==> src/rtl/instr_dcd_burst_if.sv <==
// Bus bundle between the SPI byte deserialiser / register file and the
// instruction decoder. The decoder uses the slave modport; the SPI front end
// and register file side (or a testbench) use the master modport.
// With INSTR_DCD_BURST_ERR_EN defined, the bundle also carries the sticky err flag.
interface instr_dcd_burst_if #(
    parameter int ADDR_W = 6
);
    logic              cs_n;
    logic              byte_sync;
    logic [7:0]        data_in;
    logic [7:0]        data_out;
    logic              read;
    logic              write;
    logic [ADDR_W-1:0] addr;
    logic [7:0]        data_read;
    logic [7:0]        data_write;
    logic [7:0]        burst_cnt;
`ifdef INSTR_DCD_BURST_ERR_EN
    logic              err;
`endif

    modport master (
        output cs_n, byte_sync, data_in, data_read,
        input  data_out, read, write, addr, data_write, burst_cnt
`ifdef INSTR_DCD_BURST_ERR_EN
        , input err
`endif
    );

    modport slave (
        input  cs_n, byte_sync, data_in, data_read,
        output data_out, read, write, addr, data_write, burst_cnt
`ifdef INSTR_DCD_BURST_ERR_EN
        , output err
`endif
    );
endinterface

==> src/rtl/instr_dcd_burst.sv <==
// SPI-side instruction decoder with multi-byte burst support.
// The first byte of a cs_n frame is a command: [7]=write, [6]=auto-increment,
// [ADDR_W-1:0]=start address. Later bytes are write data or read slots.
// Reads are prefetched: the strobe fires the cycle after the triggering byte and
// data_out captures data_read at the end of that cycle.
// Optional feature macro: INSTR_DCD_BURST_ERR_EN (adds sticky err and
// suppresses out-of-range writes / returns 8'hFF for out-of-range reads).
// The interface ADDR_W parameter must match this module's ADDR_W.
module instr_dcd_burst #(
    parameter int ADDR_W    = 6,
    parameter int MAX_ADDR  = 63,
    parameter int MAX_BURST = 16
) (
    input logic               clk,
    input logic               rst_n,
    instr_dcd_burst_if.slave  bus
);

    typedef enum logic [1:0] {
        IDLE    = 2'd0,
        WR_DATA = 2'd1,
        RD_DATA = 2'd2,
        DRAIN   = 2'd3
    } state_t;

    state_t            state;
    state_t            state_d;
    logic              inc_q;      // auto-increment flag latched from the command byte
    logic              cmd_ev;     // accepted command byte
    logic              wr_ev;      // accepted write-data byte
    logic              rd_ev;      // accepted read-slot byte
    logic [7:0]        cnt_inc;
    logic              cnt_full;   // this data byte is the last one allowed
    logic [ADDR_W-1:0] addr_inc;
    logic [ADDR_W-1:0] wr_addr;    // address the next write will actually use

    assign cnt_inc  = bus.burst_cnt + 8'd1;
    assign cnt_full = 32'(cnt_inc) >= MAX_BURST;
    assign addr_inc = (32'(bus.addr) == MAX_ADDR) ? '0 : bus.addr + ADDR_W'(1);
    // A write's address advance is applied the cycle after its strobe, so a
    // byte landing on that same edge must already see the advanced address.
    assign wr_addr  = (bus.write && inc_q) ? addr_inc : bus.addr;

`ifdef INSTR_DCD_BURST_ERR_EN
    logic wr_oor;
    logic rd_oor;
    assign wr_oor = 32'(wr_addr) > MAX_ADDR;
    assign rd_oor = 32'(bus.addr) > MAX_ADDR;
`endif

    // State register.
    // NOTE: asynchronous active-low reset; every flop below returns to 0 / IDLE
    // the moment rst_n falls, which is what aborts a frame mid-burst.
    always_ff @(posedge clk or negedge rst_n) begin
        if (!rst_n) state <= IDLE;
        else        state <= state_d;
    end

    // Next-state logic and classification of the accepted byte.
    // NOTE: every output of this block is given a default first, so no path can
    // leave one unassigned and infer a latch.
    always_comb begin
        state_d = state;
        cmd_ev  = 1'b0;
        wr_ev   = 1'b0;
        rd_ev   = 1'b0;
        if (bus.cs_n) begin
            state_d = IDLE;
        end else if (bus.byte_sync) begin
            case (state)
                IDLE: begin
                    cmd_ev  = 1'b1;
                    state_d = bus.data_in[7] ? WR_DATA : RD_DATA;
                end
                WR_DATA: begin
                    wr_ev = 1'b1;
                    if (cnt_full) state_d = DRAIN;
                end
                RD_DATA: begin
                    rd_ev = 1'b1;
                    if (cnt_full) state_d = DRAIN;
                end
                default: ;
            endcase
        end
    end

    // Datapath: address, strobes, write data, read data capture and burst count.
    // NOTE: sequential state is updated with non-blocking assignments only; later
    // assignments in this block deliberately override earlier ones for priority.
    always_ff @(posedge clk or negedge rst_n) begin
        if (!rst_n) begin
            inc_q          <= 1'b0;
            bus.addr       <= '0;
            bus.read       <= 1'b0;
            bus.write      <= 1'b0;
            bus.data_write <= '0;
            bus.data_out   <= '0;
            bus.burst_cnt  <= '0;
`ifdef INSTR_DCD_BURST_ERR_EN
            bus.err        <= 1'b0;
`endif
        end else begin
            bus.read  <= 1'b0;
            bus.write <= 1'b0;

            if (bus.write && inc_q) bus.addr <= addr_inc;

            if (bus.read) begin
`ifdef INSTR_DCD_BURST_ERR_EN
                bus.data_out <= rd_oor ? 8'hFF : bus.data_read;
                if (rd_oor) bus.err <= 1'b1;
`else
                bus.data_out <= bus.data_read;
`endif
            end

            if (cmd_ev) begin
                bus.addr      <= bus.data_in[ADDR_W-1:0];
                inc_q         <= bus.data_in[6];
                bus.burst_cnt <= '0;
                bus.read      <= ~bus.data_in[7];
`ifdef INSTR_DCD_BURST_ERR_EN
                bus.err       <= 1'b0;
`endif
            end

            if (wr_ev) begin
                bus.burst_cnt  <= cnt_inc;
                bus.data_write <= bus.data_in;
`ifdef INSTR_DCD_BURST_ERR_EN
                bus.write      <= ~wr_oor;
                if (wr_oor) bus.err <= 1'b1;
`else
                bus.write      <= 1'b1;
`endif
            end

            if (rd_ev) begin
                bus.burst_cnt <= cnt_inc;
                if (!cnt_full) begin
                    bus.read <= 1'b1;
                    if (inc_q) bus.addr <= addr_inc;
                end
            end

            if (bus.cs_n) begin
                bus.data_out  <= '0;
                bus.burst_cnt <= '0;
            end
        end
    end

endmodule

==> src/flat_wrapper.sv <==
// flat-port wrapper written by rule: the top's interface ports become plain ports
module instr_dcd_burst_flat 
#(
    parameter int ADDR_W    = 6,
    parameter int MAX_ADDR  = 63,
    parameter int MAX_BURST = 16
)
  (clk, rst_n, bus_cs_n, bus_byte_sync, bus_data_in, bus_data_read, bus_data_out, bus_read, bus_write, bus_addr, bus_data_write, bus_burst_cnt);
  instr_dcd_burst_if #(.ADDR_W(ADDR_W)) bus_i ();
  input logic clk;
  input logic rst_n;
  input wire logic [$bits(bus_i.cs_n)-1:0] bus_cs_n;
  input wire logic [$bits(bus_i.byte_sync)-1:0] bus_byte_sync;
  input wire logic [$bits(bus_i.data_in)-1:0] bus_data_in;
  input wire logic [$bits(bus_i.data_read)-1:0] bus_data_read;
  output wire logic [$bits(bus_i.data_out)-1:0] bus_data_out;
  output wire logic [$bits(bus_i.read)-1:0] bus_read;
  output wire logic [$bits(bus_i.write)-1:0] bus_write;
  output wire logic [$bits(bus_i.addr)-1:0] bus_addr;
  output wire logic [$bits(bus_i.data_write)-1:0] bus_data_write;
  output wire logic [$bits(bus_i.burst_cnt)-1:0] bus_burst_cnt;
  assign bus_i.cs_n = bus_cs_n;
  assign bus_i.byte_sync = bus_byte_sync;
  assign bus_i.data_in = bus_data_in;
  assign bus_i.data_read = bus_data_read;
  assign bus_data_out = bus_i.data_out;
  assign bus_read = bus_i.read;
  assign bus_write = bus_i.write;
  assign bus_addr = bus_i.addr;
  assign bus_data_write = bus_i.data_write;
  assign bus_burst_cnt = bus_i.burst_cnt;
  instr_dcd_burst #(.ADDR_W(ADDR_W), .MAX_ADDR(MAX_ADDR), .MAX_BURST(MAX_BURST)) u_core (.clk(clk), .rst_n(rst_n), .bus(bus_i));
endmodule
==> config.mk <==
export PLATFORM = ihp-sg13g2
export DESIGN_NAME = instr_dcd_burst_flat
export DESIGN_NICKNAME = d
export VERILOG_FILES = /design/src/rtl/instr_dcd_burst_if.sv /design/src/rtl/instr_dcd_burst.sv /design/src/flat_wrapper.sv
export SDC_FILE = /design/constraint.sdc
export NUM_CORES = 1
export LEC_CHECK = 0
export BUFFER_PORTS_ARGS = -buffer_cell sg13g2_buf_2
export CELL_PAD_IN_SITES_DETAIL_PLACEMENT = 0
export CELL_PAD_IN_SITES_GLOBAL_PLACEMENT = 1
export CORE_AREA = 24 24 120 123
export CTS_CLUSTER_DIAMETER = 60
export DETAILED_ROUTE_END_ITERATION = 6
export DIE_AREA = 0 0 144 147
export PLACE_DENSITY = 0.72
export SETUP_SLACK_MARGIN = 0.1
export SLEW_MARGIN = 20
export SYNTH_ARGS = -nofsm -noshare
export SYNTH_HDL_FRONTEND = slang
export SYNTH_SLANG_ARGS = --single-unit
==> constraint.sdc <==
create_clock -name clk -period 1.6 [get_ports clk]
set_input_delay 0.48 -clock clk [delete_from_list [all_inputs] [get_ports clk]]
set_output_delay 0.48 -clock clk [all_outputs]
set_load 0.02 [all_outputs]
==> impl_metrics.ini, run 1 <==
[yosys]
synth_fp_nets = 227
synthTopCellsByArea = dfrbpq_1 48%, mux2_1 4.6%, a221oi_1 4.1%
syn_area_sq_um = 3558
ys.flop_type = dfrbpq_1
avgSynthCellArea_sq_um = 17.19
syn_inst = 207
yosys.area.top_type = dfrbpq_1
yosysTopAreaCellShare_pct = 48.19
ys_warn_count = 1
ys_seq_area_share_pct = 48.19
synth.area.mux_share_pct = 5.151
synth_xor_area_share_pct = 0.4080
synth_simple_gate_area_share_pct = 24.17
synth_comb_area_leader = simple AND/OR/NAND/NOR gates
yosysUniqueCellTypes = 32
synth_seq_cells = 35
synth-compound-area-share_pct = 15.14

[clock_tree]
root_buffer = buf_4
clock_tree.buffer_depth = 2
cts.sinks = 35
h-tree-depth = 3
path_clk_slew_ns = 0.04
cts_setup_buffers = 0
cts_resized = 0
hold_buffers = 0
insertion_delay_ns = 0.23
cts_buffers = 9
cts_tree = done

[global_routing]
grt_pass1_vias = 1839
grt_pass1_wl_um = 11940
gr-total-overflow = 0
track_usage_pct = 5.024
grt_max_degree = 9
grt_antenna_before_repair = 0

[pwr]
ir_worst_vdd_mv = 2.955
power_density_nw_per_um2 = 546.9
p_leak_nw = 321.9

[layout]
multi_input_area_sq_um = 1597
fin_util_pct = 45.88
layout_common_cells = 53 x buf_2, 35 x dfrbpq_1, 21 x buf_1
num-fill-cells = 571
drive_gt1_share_pct = 24.38
syn_to_final_growth_pct = 16.98
fin_cells = 283
mostFrequentLayoutCell = buf_2
design_area_sq_um = 4162
finalNetCount = 300
regArea_sq_um = 1715
antennaDiodeCount = 0

[place]
hpwl_um = 5729
portBuffers = 51
gp_congestion = 0.4758
postPlaceCellArea_sq_um = 4004
place_inst = 269

[timing]
hold_viol_final = 0
setup_violations = 0
slew_viol_final = 0
skew_ns = 0.005220
tns_ns = 0
drv_fanout = 0
rsz0062_at_grt = no
slew_headroom_pct = 87.61
min_period_ns = 1.228
hold_ws_ns = 0.2888
fmax_mhz = 814.3
finalCritPeriodShare_pct = 76.75
tightestPinTransition_ns = 0.3107

[route]
ant_nets = 0
num_vias = 1735
drt_iter0_drc = 88
post_drt_wl_per_cell_um = 26.05
first_pass_iters = 4
vias_per_cell = 6.131
remaining_drc_errors = 0
totalWireLength_um = 7371

[floorplanning]
n_tap_cell = 0
num_io_pins = 52
start_util_pct = 39.22
fp.dieArea_sq_um = 21170
die_x_um = 144
fp-row-count = 25
fp.dieH_um = 147
core_area_sq_um = 9072

[critical_path]
cp_slowest_stage_delay_ns = 0.23
worst_r2r_startpoint = u_core.bus.burst_cnt[2]$_DFFE_PN0P_
worstPathRequired_ns = 1.12
cp.arrival_ns = 0.75
endpoint_kind = output port
crit_buf_inv = 2
crit_chain = buf_1, buf_2
worst_setup_path_start_kind = flop
cp_max_fo = 6
cp_top_family = buffers and inverters
crit_start = u_core.bus.burst_cnt[4]$_DFFE_PN0P_
crit_slowest_cell = dfrbpq_1
crit_type = reg2out

[run_status]
status = complete, no violations

[worst_hold_path]
hold_path.startpoint = u_core.bus.data_write[3]$_DFFE_PN0P_
min_path_type = reg2reg

[run]
cap_viol_max_count = 0
==> worst min-delay path: stages (launching register included) <==
cell and delay (ns):
dfrbpq_1 0.18, nand2_1 0.03, o21ai_1 0.04
==> registers in the layout (all words and copies together) (netlist names) <==
register and cells:
u_core.bus.burst_cnt 8, u_core.bus.data_out 8, u_core.bus.data_write 8, u_core.bus.addr 6, u_core.state 2, u_core.bus.read 1
u_core.bus.write 1, u_core.inc_q 1
==> per-layer routing <==
layer	wire, um	part of all wire (%)	up-vias	GRT usage, %
Metal5	0	0	-	0
Metal4	164	2.2	0	0.2162
Metal2	4016	54	785	12.80
Metal3	3190	43	22	7.735
Metal1	-	-	928	-
==> logic make-up (layout without fill, tap and decap cells) <==
logic type,count (synthesis),count (layout)
AO/OA/AOI/OAI,49,49
XOR/XNOR,1,1
buffers and inverters,23,99
flip-flops,35,35
multiplexers,10,10
AND/OR/NAND/NOR,89,89
==> layout make-up <==
type	count	share of cell area, %
Multi-Input combinational cell	149	38.36
Inverter	11	1.439
Clock inverter	5	0.6539
Sequential cell	35	41.19
Clock buffer	9	3.139
Timing Repair Buffer	74	15.21
==> path summary, 6_finish.rpt <==
check | endpoint | slack [ns] | cells after the start
worst max-delay path | bus_burst_cnt[4] | 0.37 | 2
worst min-delay path | u_core.bus.data_write[3]$_DFFE_PN0P_ | 0.29 | 2
worst max register to register | u_core.state[0]$_DFFE_PN0P_ | 0.38 | 5
worst min register to register | u_core.bus.data_write[3]$_DFFE_PN0P_ | 0.29 | 2
max in group asynchronous | u_core.bus.data_out[0]$_DFFE_PN0P_ | 0.80 | 2
min in group asynchronous | u_core.bus.burst_cnt[2]$_DFFE_PN0P_ | 0.49 | 1
==> report_power, final <==
part           internal [mW]  switching [mW]
Sequential              1.35          0.0776
Clock                  0.215           0.210
Combinational          0.195           0.230
==> synthesized netlist by cell type (3+ instances only) <==
library cell  number
nor2b_1            4
o21ai_1           13
nor4_1             5
a21oi_1           14
nor2_1             5
buf_8              5
and4_1             4
a221oi_1          10
and2_1             5
dfrbpq_1          35
nand3_1            4
nand3b_1           6
a22oi_1            3
inv_1             11
a21o_1             8
mux2_1             9
nand2_1           18
buf_1              3
nand4_1            7
nor3_1             8
nand2b_1          15
==> metrics by stage <==
step	worst slack [ns]	total power, mW
final	0.3720	2.276
after global routing	0.2558	2.393
after CTS	0.3510	2.299
after detailed placement	0.1829	1.875
after global placement	0.2001	1.875
after floorplan	0.3314	1.693
Power figures use the tool's default switching activity.
==> inputs of run 2 (changes only) <==
clock period = 1.3 ns   (was 1.6 ns; I/O delays follow)
==> impl_metrics.ini, run 2 (synthesized netlist as in run 1, its figures left out) <==
[place]
hpwl_um = 5850
portBuffers = 51
place_inst = 276
postPlaceCellArea_sq_um = 4070
gp_congestion = 0.4786

[timing]
rsz0062_at_grt = yes
setup_violations = 0
tightestPinTransition_ns = 0.2294
hold_viol_final = 0
finalCritPeriodShare_pct = 88.41
fmax_mhz = 870.1
slew_viol_final = 0
slew_headroom_pct = 90.85
drv_fanout = 0
skew_ns = 0.006343
tns_ns = 0
min_period_ns = 1.149

[floorplanning]
core_area_sq_um = 9072
die_x_um = 144
fp.dieArea_sq_um = 21170
fp-row-count = 25
start_util_pct = 39.22
num_io_pins = 52
fp.dieH_um = 147
n_tap_cell = 0

[route]
first_pass_iters = 4
num_vias = 1778
vias_per_cell = 6.089
drt_iter0_drc = 66
ant_nets = 0
remaining_drc_errors = 0
totalWireLength_um = 7577
post_drt_wl_per_cell_um = 25.95

[layout]
drive_gt1_share_pct = 24.66
mostFrequentLayoutCell = buf_2
top_regs = u_core.bus.burst_cnt: 8 flops, u_core.bus.data_out: 8 flops, u_core.bus.data_write: 8 flops
layout_common_cells = 53 x buf_2, 34 x dfrbpq_1, 29 x buf_1
syn_to_final_growth_pct = 19.38
finalNetCount = 309
antennaDiodeCount = 0
design_area_sq_um = 4248
fin_cells = 292

[critical_path]
cp_top_family = compound AO/OA/AOI/OAI gates
cp_max_fo = 6
crit_type = reg2reg
crit_slowest_cell = and4_2
cp_slowest_stage_delay_ns = 0.23
worst_setup_path_start_kind = flop
worstPathRequired_ns = 1.38
endpoint_kind = flop
crit_buf_inv = 1
cp.arrival_ns = 1.23
worst_r2r_startpoint = u_core.bus.burst_cnt[0]$_DFFE_PN0P_
crit_start = u_core.bus.burst_cnt[0]$_DFFE_PN0P_
crit_chain = and4_2, mux2_2, buf_2, a21o_1, a221oi_1

[worst_hold_path]
hold_path.startpoint = u_core.bus.data_write[3]$_DFFE_PN0P_
min_path_type = reg2reg

[global_routing]
gr-total-overflow = 0
grt_max_degree = 9
grt_antenna_before_repair = 0
grt_pass1_wl_um = 11830
grt_pass1_vias = 1810
track_usage_pct = 4.959

[pwr]
p_leak_nw = 321.7
power_density_nw_per_um2 = 665.7
ir_worst_vdd_mv = 4.609

[clock_tree]
h-tree-depth = 3
cts.sinks = 35
hold_buffers = 0
root_buffer = buf_4
cts_buffers = 9
clock_tree.buffer_depth = 2
cts_tree = done
insertion_delay_ns = 0.22
path_clk_slew_ns = 0.04

[run]
cap_viol_max_count = 0

[run_status]
status = complete, no violations
[run 2: metal layers]
| layer | wire length, um | up-vias | global-route usage, % |
|---|---|---|---|
| Metal5 | 20 | - | 0 |
| Metal4 | 170 | 4 | 0 |
| Metal3 | 3308 | 43 | 7.751 |
| Metal2 | 4078 | 788 | 12.69 |
| Metal1 | - | 943 | - |
[run 2: worst min-delay path, cell delays in order (launching register included)]
cell and delay (ns):
dfrbpq_1 0.18, nand2_1 0.04, o21ai_1 0.04
[run 2: area by class of cell]
class | count | area, sq um
Sequential cell | 35 | 1716
Timing Repair Buffer | 83 | 714.9
Multi-Input combinational cell | 149 | 1598
Clock inverter | 5 | 27.22
Inverter | 11 | 59.88
Clock buffer | 9 | 130.6
Fill cell | 545 | 4824
[run 2: what timing repair did]
item | in CTS | in global routing
setup endpoints to repair | 0 | 4
resized for setup | 0 | 3
setup buffers | 0 | 2
[run 2: through the flow]
step | power, mW | setup WS (ns) | hold WS, ns | utilization [%]
floorplan | 2.084 | 0.1198 | 0.3227 | -
global placement | 2.318 | 0.06665 | 0.2732 | 44.86
detailed placement | 2.321 | 0.05952 | 0.2791 | 44.86
CTS | 2.854 | 0.1021 | 0.2926 | 46.60
global route | 2.965 | 0.08985 | 0.3035 | 46.82
finish | 2.827 | 0.1507 | 0.2890 | 46.82
[run 2: path summary, 6_finish.rpt]
check,endpoint,slack [ns],cells past startpoint
min in group asynchronous,u_core.bus.burst_cnt[0]$_DFFE_PN0P_,0.41,1
max reg2reg,u_core.bus.addr[0]$_DFF_PN0_,0.15,5
min,u_core.bus.data_write[3]$_DFFE_PN0P_,0.29,2
max,u_core.bus.addr[0]$_DFF_PN0_,0.15,5
min reg2reg,u_core.bus.data_write[3]$_DFFE_PN0P_,0.29,2
max in group asynchronous,u_core.inc_q$_DFFE_PN0P_,0.60,2
[run 2: where the power goes]
group / switching [mW] / internal (mW)
sequential: 0.0993 / 1.66
combinational: 0.291 / 0.247
clock: 0.266 / 0.265
total: 0.657 / 2.17
==> inputs of run 3 (changes only) <==
==> constraint.sdc (replaced) <==
create_clock -name clk -period 1.3 [get_ports clk]
set_input_delay 0.26 -clock clk [delete_from_list [all_inputs] [get_ports clk]]
set_output_delay 0.26 -clock clk [all_outputs]
set_load 0.02 [all_outputs]
==> impl_metrics.ini, run 3 (synthesized netlist as in run 1, its figures left out) <==
[run_status]
status = complete, no violations

[global_routing]
grtUsagemetal3_pct = 8.028
gr-total-overflow = 0
grtUsagemetal4_pct = 0
grt_max_degree = 9
gr-usage-metal2_pct = 13.06
grt_pass1_vias = 1885
top_usage_layer = Metal2
grt_antenna_before_repair = 0
track_usage_pct = 5.117
grt_pass1_wl_um = 12250

[place]
pre_cts_slack_ns = 0.1119
hpwl_um = 5771
postPlaceCellArea_sq_um = 4028
portBuffers = 51
place_inst = 272
gp_congestion = 0.4747

[pwr]
switchingPower_mw = 0.6522
fin_total_pwr_mw = 2.819
seqPwrFrac_pct = 62.4
power_density_nw_per_um2 = 667.0
p_leak_nw = 316.9
internal-power_mw = 2.166
switching_share_pct = 23.14
ir_worst_vdd_mv = 4.185
power_frac_comb_pct = 18.7
clkPwrFrac_pct = 18.9

[route]
wl_metal3_um = 3377
route.metal4.wl_um = 134
drt_iter0_drc = 69
ant_nets = 0
post_drt_wl_per_cell_um = 26.27
wl_metal2_um = 4081
num_vias = 1787
vias_per_cell = 6.183
totalWireLength_um = 7593
first_pass_iters = 4
remaining_drc_errors = 0

[clock_tree]
insertion_delay_ns = 0.23
cts.sinks = 35
root_buffer = buf_4
cts_tree = done
cts_buffers = 9
h-tree-depth = 3
hold_buffers = 0
path_clk_slew_ns = 0.04
clock_tree.buffer_depth = 2

[timing]
min_period_ns = 1.115
skew_ns = 0.006743
slew_headroom_pct = 90.44
hold_ws_ns = 0.2005
drv_fanout = 0
fmax_mhz = 897.0
rsz0062_at_grt = no
tightestPinTransition_ns = 0.2397
tns_ns = 0
fin_ws_ns = 0.1851
slew_viol_final = 0
hold_viol_final = 0
finalCritPeriodShare_pct = 85.76
setup_violations = 0

[layout]
fin_cells = 289
top_regs = u_core.bus.burst_cnt: 8 flops, u_core.bus.data_out: 8 flops, u_core.bus.data_write: 8 flops
num-fill-cells = 567
fin_util_pct = 46.58
design_area_sq_um = 4226
syn_to_final_growth_pct = 18.77
drive_gt1_share_pct = 26.30
finalNetCount = 306
layout_common_cells = 54 x buf_2, 32 x dfrbpq_1, 25 x buf_1
antennaDiodeCount = 0
mostFrequentLayoutCell = buf_2

[floorplanning]
fp.dieArea_sq_um = 21170
fp-row-count = 25
die_x_um = 144
start_util_pct = 39.22
fp.dieH_um = 147
num_io_pins = 52
core_area_sq_um = 9072
n_tap_cell = 0

[critical_path]
endpoint_kind = flop
reg2reg_to = u_core.bus.read$_DFF_PN0_
crit_type = reg2reg
cp_max_fo = 7
reg2reg_slack_ns = 0.19
worst_setup_path_start_kind = flop
worstPathRequired_ns = 1.38
cp.arrival_ns = 1.20
reg2regPathDepth = 5
worst_r2r_startpoint = u_core.bus.burst_cnt[1]$_DFFE_PN0P_

[worst_hold_path]
min_path_type = in2reg
hold_path.startpoint = bus_data_read[1]
hold_path_depth = 3
min_to = u_core.bus.data_out[1]$_DFFE_PN0P_

[run]
cap_viol_max_count = 0
## run 3: what timing repair did
action,CTS,global route
cloned,0,0
resized for setup,1,6
endpoints found under the setup margin,1,7
setup buffers,0,3
pin swaps,0,1
## run 3: metal layers
layer,vias up,part of all wire [%]
Metal5,-,0
Metal4,0,1.8
Metal3,26,44
Metal2,824,54
Metal1,937,-
## run 3: worst max-delay path by stage
stage	startpoint	to	slack, ns	cells after the start
floorplan	u_core.bus.burst_cnt[2]$_DFFE_PN0P_	u_core.bus.addr[0]$_DFF_PN0_	0.12	6
detailed placement	u_core.bus.burst_cnt[3]$_DFFE_PN0P_	u_core.state[0]$_DFFE_PN0P_	0.11	5
finish	u_core.bus.burst_cnt[1]$_DFFE_PN0P_	u_core.bus.read$_DFF_PN0_	0.19	5
global route	u_core.bus.burst_cnt[1]$_DFFE_PN0P_	u_core.bus.read$_DFF_PN0_	0.11	5
global placement	u_core.bus.burst_cnt[3]$_DFFE_PN0P_	u_core.state[0]$_DFFE_PN0P_	0.12	5
CTS	u_core.bus.burst_cnt[3]$_DFFE_PN0P_	u_core.bus.addr[0]$_DFF_PN0_	0.12	5
## run 3: cell type report
class / count / area [sq um] / share of cell area, %
multi-input cells: 149 / 1602 / 37.91
clock inverters: 5 / 27.22 / 0.6441
flip-flops and latches: 35 / 1720 / 40.70
repair buffers: 80 / 685.8 / 16.23
clock buffers: 9 / 130.6 / 3.091
inverters: 11 / 59.88 / 1.417
## run 3: critical path, cell delays in order (launching register included)
cell and delay, ns:
dfrbpq_2 0.21, and4_1 0.19, buf_4 0.13, mux2_2 0.20
mux2_1 0.14, nor3_1 0.11
## run 3: power by group through the flow
stage          Combinational (mW)  Sequential [mW]  Clock, mW
2_1_floorplan               0.248             1.84          0
3_3_place_gp                0.535             1.78          0
3_5_place_dp                0.535             1.77          0
4_1_cts                     0.539             1.76      0.548
5_1_grt                     0.587             1.78      0.593
6_report                    0.528             1.76      0.532
